### src/rtl/bht_outcome_demux.sv
`default_nettype none
// ============================================================================
// Module   : bht_outcome_demux
// Purpose  : Branch history table of NUM_ENTRIES saturating counters.
//            A resolved branch outcome is steered to one channel. That
//            channel's counter is trained, and a registered one-hot strobe
//            (ENABLE) and the routed outcome (OUT) are emitted one cycle
//            later. A registered lookup port returns the counter at
//            LOOKUP_ADDR (PRED_STATE) and its MSB (PREDICT). A same-cycle
//            update to the looked-up channel is forwarded to the lookup.
// Ports    : CLOCK, RESET (sync, active-high)
//            UPDATE_VALID, UPDATE_ADDR[IDX_W], OUTCOME  - training request
//            LOOKUP_ADDR[IDX_W]                         - prediction index
//            ENABLE[NUM_ENTRIES], OUT[NUM_ENTRIES]      - routed update
//            PREDICT, PRED_STATE[CTR_W]                 - prediction
// Revision : 1.0 - initial release
// ============================================================================
module bht_outcome_demux #(
    parameter int NUM_ENTRIES = 8,
    parameter int CTR_W       = 2,
    parameter int IDX_W       = $clog2(NUM_ENTRIES)
) (
    input  logic                   CLOCK,
    input  logic                   RESET,
    input  logic                   UPDATE_VALID,
    input  logic [IDX_W-1:0]       UPDATE_ADDR,
    input  logic                   OUTCOME,
    input  logic [IDX_W-1:0]       LOOKUP_ADDR,
    output logic [NUM_ENTRIES-1:0] ENABLE,
    output logic [NUM_ENTRIES-1:0] OUT,
    output logic                   PREDICT,
    output logic [CTR_W-1:0]       PRED_STATE
);

    localparam logic [CTR_W-1:0]       c_CTR_MAX  = {CTR_W{1'b1}};
    // Weakly not-taken: 0 for a 1-bit counter, 01 for 2 bits, 011 for 3 bits.
    localparam logic [CTR_W-1:0]       c_CTR_INIT = CTR_W'((1 << (CTR_W - 1)) - 1);
    localparam logic [NUM_ENTRIES-1:0] c_ONE      = NUM_ENTRIES'(1);

    logic [CTR_W-1:0]       w_ctr [NUM_ENTRIES];
    logic [CTR_W-1:0]       w_cur;
    logic [CTR_W-1:0]       w_next;
    logic [NUM_ENTRIES-1:0] w_sel;
    logic                   w_bypass;

    logic [NUM_ENTRIES-1:0] r_enable;
    logic [NUM_ENTRIES-1:0] r_out;
    logic [CTR_W-1:0]       r_pred_state;

    // Trained value of the addressed counter; one shared incrementer is enough
    // because only one channel can be updated per cycle.
    assign w_cur = w_ctr[UPDATE_ADDR];

    always_comb begin
        w_next = w_cur;
        if (OUTCOME) begin
            if (w_cur != c_CTR_MAX) begin
                w_next = w_cur + CTR_W'(1);
            end
        end else begin
            if (w_cur != '0) begin
                w_next = w_cur - CTR_W'(1);
            end
        end
    end

    assign w_sel    = c_ONE << UPDATE_ADDR;
    assign w_bypass = UPDATE_VALID && (UPDATE_ADDR == LOOKUP_ADDR);

    generate
        for (genvar i = 0; i < NUM_ENTRIES; i++) begin : g_ctr
            logic [CTR_W-1:0] r_ctr;

            always_ff @(posedge CLOCK) begin
                if (RESET) begin
                    r_ctr <= c_CTR_INIT;
                end else if (UPDATE_VALID && w_sel[i]) begin
                    r_ctr <= w_next;
                end
            end

            assign w_ctr[i] = r_ctr;
        end
    endgenerate

    always_ff @(posedge CLOCK) begin
        if (RESET) begin
            r_enable     <= '0;
            r_out        <= '0;
            r_pred_state <= c_CTR_INIT;
        end else begin
            r_enable     <= UPDATE_VALID ? w_sel : '0;
            r_out        <= (UPDATE_VALID && OUTCOME) ? w_sel : '0;
            // Forward the freshly trained value so the lookup never sees a
            // stale counter for a channel updated on the same edge.
            r_pred_state <= w_bypass ? w_next : w_ctr[LOOKUP_ADDR];
        end
    end

    assign ENABLE     = r_enable;
    assign OUT        = r_out;
    assign PRED_STATE = r_pred_state;
    assign PREDICT    = r_pred_state[CTR_W-1];

endmodule
`default_nettype wire

### config.mk
export PLATFORM = asap7
export DESIGN_NAME = bht_outcome_demux
export DESIGN_NICKNAME = d
export VERILOG_FILES = /design/src/rtl/bht_outcome_demux.sv
export SDC_FILE = /design/constraint.sdc
export NUM_CORES = 1
export LEC_CHECK = 0
export ABC_AREA = 1
export BUFFER_PORTS_ARGS = -buffer_cell BUFx2_ASAP7_75t_R
export CORE_UTILIZATION = 58
export CORNER = WC
export CTS_CLUSTER_DIAMETER = 25
export DETAILED_ROUTE_END_ITERATION = 7
export HOLD_SLACK_MARGIN = 10.0
export PLACE_DENSITY = 0.84
export SLEW_MARGIN = 20
export SYNTH_ARGS = -nofsm -noshare
export SYNTH_HDL_FRONTEND = slang
export SYNTH_SLANG_ARGS = --single-unit
### constraint.sdc
# times in ps, capacitances in fF
create_clock -name CLOCK -period 440 [get_ports CLOCK]
set_input_delay 44 -clock CLOCK [delete_from_list [all_inputs] [get_ports CLOCK]]
set_output_delay 44 -clock CLOCK [all_outputs]
set_load 2 [all_outputs]
### asap7_excerpts/config.mk
# Some lines of asap7/config.mk
# The design's config.mk overrides what is set with ?=.
export DONT_USE_CELLS          = *x1p*_ASAP7* *xp*_ASAP7*
export DONT_USE_CELLS          += SDF* ICG*
export MIN_ROUTING_LAYER       ?= M2
export MIN_CLK_ROUTING_LAYER   ?= M4
export MAX_ROUTING_LAYER       ?= M7
### asap7_excerpts/tech.lef
# Some lines of asap7/lef/asap7_tech_1x_201209.lef
LAYER M1
  TYPE ROUTING ;
  DIRECTION VERTICAL ;
  PITCH 0.036 ;
  WIDTH 0.018 ;
END M1
LAYER M2
  TYPE ROUTING ;
  DIRECTION HORIZONTAL ;
  WIDTH 0.018 ;
  PITCH 0.045 0.036 ;
END M2
LAYER M3
  TYPE ROUTING ;
  DIRECTION VERTICAL ;
  PITCH 0.036 ;
  WIDTH 0.018 ;
END M3
LAYER M4
  TYPE ROUTING ;
  DIRECTION HORIZONTAL ;
  PITCH 0.048 ;
  WIDTH 0.024 ;
END M4
LAYER M5
  TYPE ROUTING ;
  DIRECTION VERTICAL ;
  PITCH 0.048 ;
  WIDTH 0.024 ;
END M5
LAYER M6
  TYPE ROUTING ;
  DIRECTION HORIZONTAL ;
  PITCH 0.064 ;
  WIDTH 0.032 ;
END M6
LAYER M7
  TYPE ROUTING ;
  DIRECTION VERTICAL ;
  PITCH 0.064 ;
  WIDTH 0.032 ;
  TYPE ROUTING ;
  DIRECTION VERTICAL ;
END M7
# Some lines of asap7/lef/asap7sc7p5t_28_R_1x_220121a.lef
SITE asap7sc7p5t
  CLASS CORE ;
  SIZE 0.054 BY 0.270 ;
END asap7sc7p5t
### asap7_excerpts/setRC.tcl
# Some lines of asap7/setRC.tcl
# Resistance in kohm and capacitance in fF, per um of wire. Final timing uses extracted values instead.
set_layer_rc -layer M2 -resistance 4.62311E-02 -capacitance 1.84542E-01
set_layer_rc -layer M3 -resistance 3.63251E-02 -capacitance 1.53955E-01
set_layer_rc -layer M4 -resistance 2.03083E-02 -capacitance 1.89434E-01
set_layer_rc -layer M5 -resistance 1.93005E-02 -capacitance 1.71593E-01
set_layer_rc -layer M6 -resistance 1.18619E-02 -capacitance 1.76146E-01
set_layer_rc -layer M7 -resistance 1.25311E-02 -capacitance 1.47030E-01
set_wire_rc -signal -resistance 3.23151E-02 -capacitance 1.73323E-01
set_wire_rc -clock -resistance 5.13971E-02 -capacitance 1.44549E-01
### asap7_excerpts/cells.lib
/* Parts of the Liberty data used for synthesis and timing (excerpt, values as in the source). It
   holds, for a selection of cell families, the type with the most instances after synthesis of run
   1. Some cells of the worst setup path after synthesis of run 1 are included. Some of that path's
   arcs have their delay table, with only the index points near the path's slews and loads. Units
   and nominal conditions, the same in each file, are given once. Other cells, attributes and tables
   are omitted. */
/* asap7/lib/NLDM/asap7sc7p5t_AO_RVT_SS_nldm_211120.lib.gz */
library (asap7sc7p5t_AO_RVT_SS_nldm_211120) {
  delay_model : table_lookup;
  capacitive_load_unit (1,ff);
  leakage_power_unit : "1pW";
  time_unit : "1ps";
  voltage_unit : "1V";
  nom_temperature : 100;
  nom_voltage : 0.63;
  operating_conditions (PVT_0P63V_100C) {
    process : 1;
    temperature : 100;
    voltage : 0.63;
  }
  lu_table_template (delay_template_7x7_x1) {
    variable_1 : input_net_transition;
    variable_2 : total_output_net_capacitance;
  }
  cell (AO21x1_ASAP7_75t_R) {
    area : 0.08748;
    leakage_power () {
      value : 1595.57;
    }
    pin (Y) {
      direction : output;
      function : "(A1 * A2) + (B)";
      max_capacitance : 46.08;
    }
    pin (A1) {
      direction : input;
      capacitance : 0.514506;
    }
    pin (A2) {
      direction : input;
      capacitance : 0.528252;
    }
    pin (B) {
      direction : input;
      capacitance : 0.529141;
    }
  }
  cell (AOI21x1_ASAP7_75t_R) {
    area : 0.11664;
    pin (Y) {
      direction : output;
      function : "(!A1 * !B) + (!A2 * !B)";
      max_capacitance : 23.04;
      timing () {
        related_pin : "A2";
        timing_sense : negative_unate;
        timing_type : combinational;
        cell_rise (delay_template_7x7_x1) {
          index_1 ("10, 20, 40, 80, 160, 320");
          index_2 ("0.36, 0.72, 1.44, 2.88, 5.76");
          values ( \
            "13.9075, 16.2542, 20.8773, 30.0598, 48.3105", \
            "16.424, 18.8221, 23.4439, 32.6812, 50.951", \
            "19.9613, 22.8421, 28.1972, 37.7186, 55.9967", \
            "24.6821, 28.2825, 34.9589, 46.445, 66.3129", \
            "30.551, 35.4307, 43.721, 58.2718, 82.5245", \
            "38.846, 44.9548, 55.9164, 74.4732, 104.993" \
          );
        }
      }
    }
    pin (A1) {
      direction : input;
      capacitance : 1.02945;
    }
    pin (A2) {
      direction : input;
      capacitance : 0.885352;
    }
    pin (B) {
      direction : input;
      capacitance : 1.06635;
    }
  }
}
/* asap7/lib/NLDM/asap7sc7p5t_INVBUF_RVT_SS_nldm_220122.lib.gz */
library (asap7sc7p5t_INVBUF_RVT_SS_nldm_211120) {
  lu_table_template (delay_template_7x7_x1) {
    variable_1 : input_net_transition;
    variable_2 : total_output_net_capacitance;
  }
  cell (INVx1_ASAP7_75t_R) {
    area : 0.04374;
    leakage_power () {
      value : 707.158;
    }
    pin (Y) {
      direction : output;
      function : "!A";
      max_capacitance : 46.08;
      timing () {
        related_pin : "A";
        timing_sense : negative_unate;
        timing_type : combinational;
        cell_rise (delay_template_7x7_x1) {
          index_1 ("20, 40, 80, 160");
          index_2 ("1.44, 2.88");
          values ( \
            "20.0288, 29.3156", \
            "26.8262, 36.9058", \
            "36.0015, 49.924", \
            "47.861, 67.3146" \
          );
        }
      }
    }
    pin (A) {
      direction : input;
      capacitance : 0.578766;
    }
  }
}
/* asap7/lib/NLDM/asap7sc7p5t_OA_RVT_SS_nldm_211120.lib.gz */
library (asap7sc7p5t_OA_RVT_SS_nldm_211120) {
  lu_table_template (delay_template_7x7_x1) {
    variable_1 : input_net_transition;
    variable_2 : total_output_net_capacitance;
  }
  cell (OAI21x1_ASAP7_75t_R) {
    area : 0.11664;
    leakage_power () {
      value : 1909.21;
    }
    pin (Y) {
      direction : output;
      function : "(!A1 * !A2) + (!B)";
      max_capacitance : 46.08;
      timing () {
        related_pin : "A2";
        timing_sense : negative_unate;
        timing_type : combinational;
        cell_rise (delay_template_7x7_x1) {
          index_1 ("20, 40");
          index_2 ("1.44, 2.88");
          values ( \
            "23.5581, 32.7193", \
            "28.2691, 37.8724" \
          );
        }
      }
    }
    pin (A1) {
      direction : input;
      capacitance : 1.02824;
    }
    pin (A2) {
      direction : input;
      capacitance : 0.874367;
    }
    pin (B) {
      direction : input;
      capacitance : 1.16756;
    }
  }
}
/* asap7/lib/NLDM/asap7sc7p5t_SEQ_RVT_SS_nldm_220123.lib */
library (asap7sc7p5t_SEQ_RVT_SS_nldm_220123) {
  lu_table_template (delay_template_7x7) {
    variable_1 : input_net_transition;
    variable_2 : total_output_net_capacitance;
  }
  cell (DFFHQNx1_ASAP7_75t_R) {
    area : 0.2916;
    leakage_power () {
      value : 3148.24;
    }
    pin (QN) {
      direction : output;
      function : "IQN";
      max_capacitance : 46.08;
      timing () {
        related_pin : "CLK";
        timing_sense : non_unate;
        timing_type : rising_edge;
        cell_fall (delay_template_7x7) {
          index_1 ("5, 10");
          index_2 ("1.44, 2.88");
          values ( \
            "77.2515, 90.3294", \
            "79.0601, 92.1511" \
          );
        }
      }
    }
    pin (CLK) {
      direction : input;
      capacitance : 0.446638;
    }
    pin (D) {
      direction : input;
      capacitance : 0.524726;
    }
    ff (IQN,IQNN) {
      clocked_on : "CLK";
      next_state : "!D";
    }
  }
}
/* asap7/lib/NLDM/asap7sc7p5t_SIMPLE_RVT_SS_nldm_211120.lib.gz */
library (asap7sc7p5t_SIMPLE_RVT_SS_nldm_211120) {
  lu_table_template (delay_template_7x7_x1) {
    variable_1 : input_net_transition;
    variable_2 : total_output_net_capacitance;
  }
  cell (NOR3x1_ASAP7_75t_R) {
    area : 0.16038;
    pin (Y) {
      direction : output;
      function : "(!A * !B * !C)";
      max_capacitance : 46.08;
      timing () {
        related_pin : "B";
        timing_sense : negative_unate;
        timing_type : combinational;
        cell_fall (delay_template_7x7_x1) {
          index_1 ("40, 80, 160");
          index_2 ("0.72, 1.44");
          values ( \
            "26.3265, 30.6084", \
            "36.0938, 42.0527", \
            "50.4826, 58.5274" \
          );
        }
      }
    }
    pin (A) {
      direction : input;
      capacitance : 1.23665;
    }
    pin (B) {
      direction : input;
      capacitance : 1.19875;
    }
    pin (C) {
      direction : input;
      capacitance : 1.15363;
    }
  }
}
# == Word level (Yosys, flattened, before mapping) ==
# Cells that the tools add are included.
# word_totals
out_inout_bits,19
register_bits,34
# op_classes
n_eq_ne,2
n_lt_le_gt_ge,2
n_mux,10
bitwise_logic,4
add_sub_neg,2
reduce_logical,13
shifts,1
# op_table
cell,n
$mux 2,8
$bmux 2 s3,2
$logic_and 1x1->1,10
$ge 4x4->1 const B,2
$not 3->4,2
$shl 1x3->8 const A,1
$reduce_or 2->1,2
$eq 3x3->1,1
$add 2x1->2 const B,1
$ne 2x2->1 const B,1
$not 1->1,2
$reduce_bool 2->1,1
$sub 2x1->2 const B,1

# == Logic depth before layout (Yosys ltp) ==
# Gate-level depths: netlist of run 1.
# depth
word_depth,8
ltp_mapped,9
mapped_depth_nobuf,8

# == Worst setup path before layout of run 1 ==
# Ideal clock, no wire load.
# synth_timing
path_kind,reg-to-reg
from,reg g_ctr[6].r_ctr[1]
to,"reg r_pred_state[1], in the netlist PRED_STATE[1]"
slack_ps,122.3
t_arrival_ps,287.9
n_path_buf,0
t_required_ps,410.2
synth_period_minus_slack_ps,317.7
setup_ps,29.8
stages_incl_launch_ff,8
cell_sequence,DFFHQNx1 INVx1 NAND2x2 AOI21x1 NOR3x1 OAI21x1 OAI21x1 AOI21x1
# synth_via
elab_chain_cells,7
word_cells_on_any_way,14
# synth_rtl
item,line_no,rtl
start: declaration,72,logic [CTR_W-1:0] r_ctr;
start signal: assignment,76,r_ctr <= c_CTR_INIT;
start signal: assignment,78,r_ctr <= w_next;
$bmux 2 s3,52,assign w_cur = w_ctr[UPDATE_ADDR];
$mux 2 (not written as such) (2 in series),52,
"$sub 2x1->2, or another cell as far along",62,w_next = w_cur - CTR_W'(1);
"$mux 2, on equally long branches","61, 57",
$mux 2,56,if (OUTCOME) begin
$mux 2 (*),96,r_pred_state <= w_bypass ? w_next : w_ctr[LOOKUP_ADDR];
end signal: assignment,90,r_pred_state <= c_CTR_INIT;
end signal: assignment,96,
end: declaration,48,logic [CTR_W-1:0] r_pred_state;
# Mark *: on every way between the ends. The rest lies on a longest branch, timed or not. The select of a mux whose other input is x is not followed.
# A chain may end at the register's enable or synchronous reset.

# == Worst setup path in the final report of run 1 ==
# layout_timing
from,reg g_ctr[3].r_ctr[1]
to,reg g_ctr[2].r_ctr[0]
# layout_via
elab_chain_cells,6
word_cells_on_any_way,8
# layout_rtl
item,line_no
start: declaration,72
start signal: assignment,76
start signal: assignment,78
$bmux 2 s3 (*),52
$mux 2 (not written as such) (*) (2 in series),52
$ne 2x2->1 / $reduce_bool 2->1 (equally long branches),"57, 61"
"$mux 2, on equally long branches","57, 61"
$mux 2 (*),56
end signal: assignment,76
end signal: assignment,78
end: declaration,72
# Marked as above.

# == The excerpt's cells in the synthesized netlist of run 1 ==
# synth_cell_usage
cell,n,area_um2
INVx1,47,2.056
DFFHQNx1,34,9.914
AO21x1,25,2.187
AOI21x1,20,2.333
OAI21x1,19,2.216
NOR3x1,3,0.481
other types (19),81,8.558
all cells,229,27.746

# == Worst setup path after synthesis of run 1, arc by arc ==
# Ideal clock, no wire load.
# synth_path_start
path_kind,reg-to-reg
launch_clk_at_ps,0.0
# synth_arcs
cell,pins,edges,input_slew_ps,fanout,output_load_fF,cell_delay_ps,t_out_ps
DFFHQNx1,CLK to QN,rise to fall,0.0,3,1.62,77.1,77.1
INVx1,A to Y,fall to rise,41.9,1,1.79,29.8,106.8
NAND2x2,A to Y,rise to fall,36.2,1,0.88,15.8,122.7
AOI21x1,A2 to Y,fall to rise,12.8,2,2.04,25.4,148.1
NOR3x1,B to Y,rise to fall,40.1,1,0.87,27.3,175.4
OAI21x1,A2 to Y,fall to rise,29.3,2,2.05,29.7,205.1
OAI21x1,B to Y,rise to fall,43.1,9,7.95,56.2,261.3
AOI21x1,A2 to Y,fall to rise,82.6,1,0.52,26.5,287.9
# synth_capture
t_arrival_ps,287.9
t_required_ps,410.2
slack_ps,122.3

==> results of run 1 <==
## placed cells by master (no fill, tap or decap)
master	netlist	final
AND2x2	9	9
AND3x1	14	14
AND3x2	2	2
AO21x1	25	25
AOI21x1	20	20
AOI22x1	4	4
BUFx2	8	37
BUFx4f	0	1
DFFHQNx1	34	34
INVx1	47	47
INVx13	1	1
INVx2	3	3
INVx3	1	3
INVx4	1	1
NAND2x1	8	8
NAND2x2	5	5
NAND3x1	1	1
NOR2x1	7	7
NOR2x2	2	2
NOR3x1	3	3
OA21x2	6	6
OAI21x1	19	19
OAI22x1	4	4
XOR2x2	2	2
## logic make-up (layout without fill, tap and decap cells)
kind of cell	count (synthesis)	count (layout)	share of synthesized area, %
xor+xnor	2	2	1.16
compound gates	78	78	30.7
simple gates	51	51	18.7
buf+inv	64	93	13.7
flops	34	34	35.7
## worst register-to-register path, stage delays in order (launching register included)
cell      delay, ps
DFFHQNx1        104
INVx1            36
NAND2x1          26
AOI21x1          25
OAI21x1          24
AOI21x1          31
AOI21x1          83
OAI21x1          31
## power groups by stage
stage / clock [mW] / combinational [mW] / sequential (mW)
floorplan: 0 / 0.0250 / 0.0787
global placement: 0 / 0.0279 / 0.0791
detailed placement: 0 / 0.0282 / 0.0791
CTS: 0.0392 / 0.0284 / 0.0760
global route: 0.0413 / 0.0298 / 0.0761
finish: 0.0390 / 0.0283 / 0.0760
## synthesized netlist by cell type, drive strengths merged
cell type / instances / area, um^2
NAND2: 13 / 1.43
NOR2: 9 / 0.904
INV: 53 / 2.61
NAND3: 1 / 0.160
AOI22: 4 / 0.583
AND2: 9 / 0.787
DFFHQN: 34 / 9.91
OAI22: 4 / 0.583
NOR3: 3 / 0.481
OAI21: 19 / 2.22
AND3: 16 / 1.43
AOI21: 20 / 2.33
XOR2: 2 / 0.321
OA21: 6 / 0.612
AO21: 25 / 2.19
BUF: 11 / 1.20
## final timing paths
kind / from / end / slack, ps / depth (start not counted)
hold / removal: RESET / PRED_STATE[0]$_SDFF_PP1_ / 11 / 3
setup reg to reg: g_ctr[3].r_ctr[1]$_SDFFE_PP0P_ / g_ctr[2].r_ctr[0]$_SDFFE_PP1P_ / 74 / 7
setup / recovery: g_ctr[3].r_ctr[1]$_SDFFE_PP0P_ / g_ctr[2].r_ctr[0]$_SDFFE_PP1P_ / 74 / 7
hold reg to reg: g_ctr[0].r_ctr[1]$_SDFFE_PP0P_ / g_ctr[0].r_ctr[1]$_SDFFE_PP0P_ / 100 / 2
## state kept, by name (all words and copies together), names as in the netlist
register,count
g_ctr.r_ctr,16
OUT,8
ENABLE,8
PRED_STATE,2
## per-layer routing
layer | up-vias | track usage [%]
M5 | 0 | 2.97
M4 | 21 | 2.94
M7 | - | 0
M3 | 103 | 17.6
M1 | 784 | -
M2 | 995 | 16.6
M6 | 0 | 0
## what timing repair did
item	4_1_cts	5_1_grt
hold buffers	1	0
hold endpoints to repair	8	0
endpoints found under the setup margin	0	0
## metrics by stage
stage	power [mW]	cells	area, um^2	utilization, %
after floorplan	0.104	229	27.7	-
after global placement	0.107	299	30.3	65.4
after detailed placement	0.107	299	30.3	65.4
after CTS	0.144	308	31.0	66.9
after global routing	0.147	308	31.0	66.9
final	0.143	308	31.0	66.9
## layout make-up
cell class,count,share of cell area (%)
clock inverters,2,0.471
well taps,50,4.71
repair buffers,32,7.53
inverters,53,8.43
multi-input cells,131,45.3
clock buffers,6,1.55
flip-flops and latches,34,32.0
==> flow_summary.json, run 1 <==
{
  "outcome": "complete, no violations",
  "place_hpwl_um": 388,
  "cp_num_buf_inv": 1,
  "rsz0062_at_grt": "false",
  "avgSynthCellArea_um2": 0.121,
  "detail_route.wirelength_um": 486,
  "grt_pass1_wl_um": 824,
  "hold_path_class": "in -> reg",
  "dr.pass1.iters": 2,
  "drtIter0Drc": 22,
  "ctsResizeCount": 0,
  "p_leak_nw": 361,
  "drt-wirelength-per-cell_um": 1.58,
  "cp_top_family": "compound AO/OA/AOI/OAI gates",
  "synth.yosys.warnings": 1,
  "criticalPathCategory": "reg -> reg",
  "p_sw_uw": 44.3,
  "finClkSkew_ps": 7.72,
  "path_clk_slew_ps": 52,
  "cp-end-kind": "register",
  "syn2layout_area_growth_pct": 11.6,
  "clock-sinks": 34,
  "root_buffer": "BUFx2",
  "core_um2": 46.3,
  "cts_post_setup_buffers_inserted": 0,
  "n_antenna_cell": 0,
  "synthCells": 229,
  "tns_ps": 0,
  "cts_tree": "built",
  "grt_max_degree": 24,
  "die_h_um": 8.92,
  "pre_cts_slack_ps": 48.2,
  "vias": 1903,
  "cp_slowest_stage_delay_ps": 104,
  "cts_buffers": 5,
  "dieArea_um2": 79.5,
  "syn_area_um2": 27.7,
  "ys_types": 25,
  "via_per_inst": 6.18,
  "globalRouteOverflowTotal": 0,
  "pwr-share-comb_pct": 19.8,
  "grt_usage_pct": 8.29,
  "fin_ws_ps": 74.4,
  "gp_congestion": 0.501,
  "htree_num_levels": 2,
  "dr_wl_m4_um": 43,
  "yosysSeqAreaShare_pct": 35.7,
  "critPathArrivalTime_ps": 440,
  "std_cell_rows": 25,
  "crit_path_frequent_cell": "AOI21x1",
  "io_buffers": 28,
  "setup_violations": 0,
  "netSwitchingFraction_pct": 30.9,
  "clockBufferDepth": 2,
  "highest_layer": "M5",
  "internal-power_uw": 98.7,
  "synth-seq-cells": 34,
  "seqPwrFrac_pct": 53.0,
  "initial_utilization_pct": 59.9,
  "finalNetCount": 267,
  "vdd_drop_max_mv": 0.990,
  "final.min_clock_period_ps": 366,
  "slew-limit-headroom_pct": 29.7,
  "cpMaxStageDelayCell": "DFFHQNx1",
  "maxCapViolations": 0,
  "wl_m2_um": 172,
  "drc": 0,
  "p_clk_share_pct": 27.2,
  "clk-insertion-delay-late_ps": 80,
  "slew_violations": 0,
  "seq_area_um2": 9.91,
  "ios": 29,
  "ant_nets": 0,
  "crit_required_ps": 514,
  "grt_pass1_vias": 1886,
  "n_fill_cell": 241,
  "crit_fanout": 9,
  "drive_above_1_share_pct": 27.9,
  "max_slew.worst_pin.slew_ps": 225,
  "final.period_utilization_pct": 83.1,
  "syn_nets": 239,
  "power_density_mw_per_mm2": 4630,
  "die_w_um": 8.92,
  "worstSetupStartpointType": "register",
  "multi_input_area_um2": 14.0,
  "clock.fmax_mhz": 2740,
  "hold_viol_final": 0,
  "crit_chain": "INVx1 -> NAND2x1 -> AOI21x1 -> OAI21x1 -> AOI21x1 -> AOI21x1 -> OAI21x1",
  "hold_ws_ps": 11.0,
  "wl_m3_um": 252
}
Power figures use the tool's default switching activity.
==> run 2: changes to the inputs <==
- CORE_UTILIZATION: 58 -> 52
- PLACE_DENSITY: 0.84 -> 0.79
- clock period: 440 -> 330 ps (I/O delays scaled with it)
==> flow_summary.json, run 2 (same netlist as run 1, synthesis figures left out) <==
{
  "final.min_clock_period_ps": 344,
  "post_layout_nonfiller_instances": 371,
  "ant_nets": 0,
  "globalRouteOverflowTotal": 0,
  "max_slew.worst_pin.slew_ps": 98.7,
  "largest_reg_flops": 16,
  "clock-sinks": 34,
  "seq_area_um2": 9.91,
  "p_leak_nw": 481,
  "vdd_drop_max_mv": 2.33,
  "cp-end-kind": "register",
  "gp_congestion": 0.514,
  "drc": 0,
  "violations": "negative setup slack",
  "multi_input_area_um2": 14.0,
  "std_cell_rows": 26,
  "ios": 29,
  "drive_above_1_share_pct": 42.6,
  "dr.pass1.iters": 2,
  "grt_max_degree": 20,
  "via_per_inst": 5.87,
  "power_density_mw_per_mm2": 6400,
  "fin_ws_ps": -14.1,
  "hold_start": "OUTCOME",
  "reg2reg_slack_ps": -14,
  "grt_pass1_vias": 2147,
  "hold_path_class": "in -> reg",
  "crit_chain": "INVx1 -> NAND2x1 -> AOI21x1 -> NOR3x1 -> OAI21x1 -> OAI21x1 -> BUFx3 -> AOI21x1",
  "rr_endpoint": "g_ctr[1].r_ctr[1]$_SDFFE_PP0P_",
  "layout_commonest_cell": "BUFx2",
  "detail_route.wirelength_um": 553,
  "cts_buffers": 5,
  "vias": 2178,
  "path_clk_slew_ps": 58,
  "finClkSkew_ps": 9.96,
  "drtIter0Drc": 49,
  "hold_depth": 3,
  "syn2layout_area_growth_pct": 31.4,
  "reg2reg_from": "g_ctr[7].r_ctr[1]$_SDFFE_PP0P_",
  "cp_top_family": "compound AO/OA/AOI/OAI gates",
  "dieArea_um2": 86.6,
  "grt_usage_pct": 8.33,
  "clock.fmax_mhz": 2910,
  "outcome": "finished, violations left",
  "final.period_utilization_pct": 104,
  "io_buffers": 28,
  "dpl_cell_area_um2": 34.6,
  "critPathArrivalTime_ps": 400,
  "finalNetCount": 328,
  "drt-wirelength-per-cell_um": 1.49,
  "cp_num_buf_inv": 2,
  "die_w_um": 9.30,
  "root_buffer": "BUFx2",
  "maxCapViolations": 0,
  "clk-insertion-delay-late_ps": 81,
  "design_area_um2": 36.5,
  "die_h_um": 9.30,
  "core_um2": 50.8,
  "cpMaxStageDelayCell": "DFFHQNx1",
  "cts_tree": "built",
  "hold_viol_final": 0,
  "place_hpwl_um": 434,
  "n_fill_cell": 274,
  "crit_required_ps": 386,
  "grt_pass1_wl_um": 922,
  "mostFrequentLayoutCells": "88 x BUFx2, 44 x INVx1, 34 x DFFHQNx1",
  "hold-path-endpoint": "OUT[5]$_SDFF_PP0_",
  "n_antenna_cell": 0,
  "clockBufferDepth": 2,
  "cp_slowest_stage_delay_ps": 97,
  "htree_num_levels": 2,
  "slew-limit-headroom_pct": 69.2,
  "post-place-cells": 354,
  "r2r_cells": 8,
  "slew_violations": 0,
  "crit_fanout": 3,
  "worstSetupStartpointType": "register",
  "setup_violations": 18,
  "criticalPathCategory": "reg -> reg",
  "rsz0062_at_grt": "true",
  "initial_utilization_pct": 54.6,
  "regMostFlops": "g_ctr.r_ctr"
}
[run 2: worst max path at each step]
stage               slack, ps  cells past startpoint                        endpoint                      startpoint
finish                    -14                      8  g_ctr[1].r_ctr[1]$_SDFFE_PP0P_  g_ctr[7].r_ctr[1]$_SDFFE_PP0P_
global route              -26                      8  g_ctr[1].r_ctr[1]$_SDFFE_PP0P_  g_ctr[7].r_ctr[1]$_SDFFE_PP0P_
CTS                       -13                      8  g_ctr[2].r_ctr[1]$_SDFFE_PP0P_  g_ctr[4].r_ctr[1]$_SDFFE_PP0P_
detailed placement        -24                      8  g_ctr[5].r_ctr[0]$_SDFFE_PP1P_                  UPDATE_ADDR[1]
global placement          -15                      8  g_ctr[5].r_ctr[0]$_SDFFE_PP1P_                  UPDATE_ADDR[1]
floorplan                  12                      7        PRED_STATE[1]$_SDFF_PP0_  g_ctr[6].r_ctr[1]$_SDFFE_PP0P_
[run 2: layout make-up]
type / instances / share of cell area [%]
clock buffers: 8 / 3.08
well taps: 52 / 4.16
flip-flops and latches: 34 / 27.2
inverters: 53 / 7.28
repair buffers: 93 / 19.8
multi-input cells: 131 / 38.5
[run 2: power breakdown]
group / leakage, nW / switching [mW] / internal (mW)
clock: 20.7 / 0.0350 / 0.0501
sequential: 94.2 / 0.00162 / 0.0990
combinational: 366 / 0.0264 / 0.0210
[run 2: timing repair]
item | in CTS | in global routing
pin swaps | 5 | 2
gates cloned | 0 | 0
endpoints found under the setup margin | 18 | 18
hold endpoints to repair | 9 | 0
setup buffers | 3 | 3
hold buffers | 3 | 0
resized for setup | 1 | 2
[run 2: worst reg2reg max path: stages, from the launching register on]
cell,delay (ps)
DFFHQNx1,97
INVx1,23
NAND2x1,17
AOI21x1,28
NOR3x1,30
OAI21x1,35
OAI21x1,30
BUFx3,40
AOI21x1,19
[run 2: metal layers]
layer	wire length (um)	track usage (%)
M7	0	0
M2	193	16.3
M5	17	2.20
M6	0	0
M3	287	18.2
M4	54	3.42
[run 2: metrics by stage]
stage	utilization, %	power, mW	worst slack (ps)	hold WS, ps	TNS [ps]
6_report	71.8	0.233	-14.1	20.3	-164
5_1_grt	71.8	0.238	-25.7	16.8	-354
4_1_cts	71.3	0.232	-12.6	19.7	-135
3_5_place_dp	68.0	0.150	-24.3	89.0	-313
3_3_place_gp	68.0	0.150	-14.7	88.5	-236
2_1_floorplan	-	0.138	12.3	59.9	0
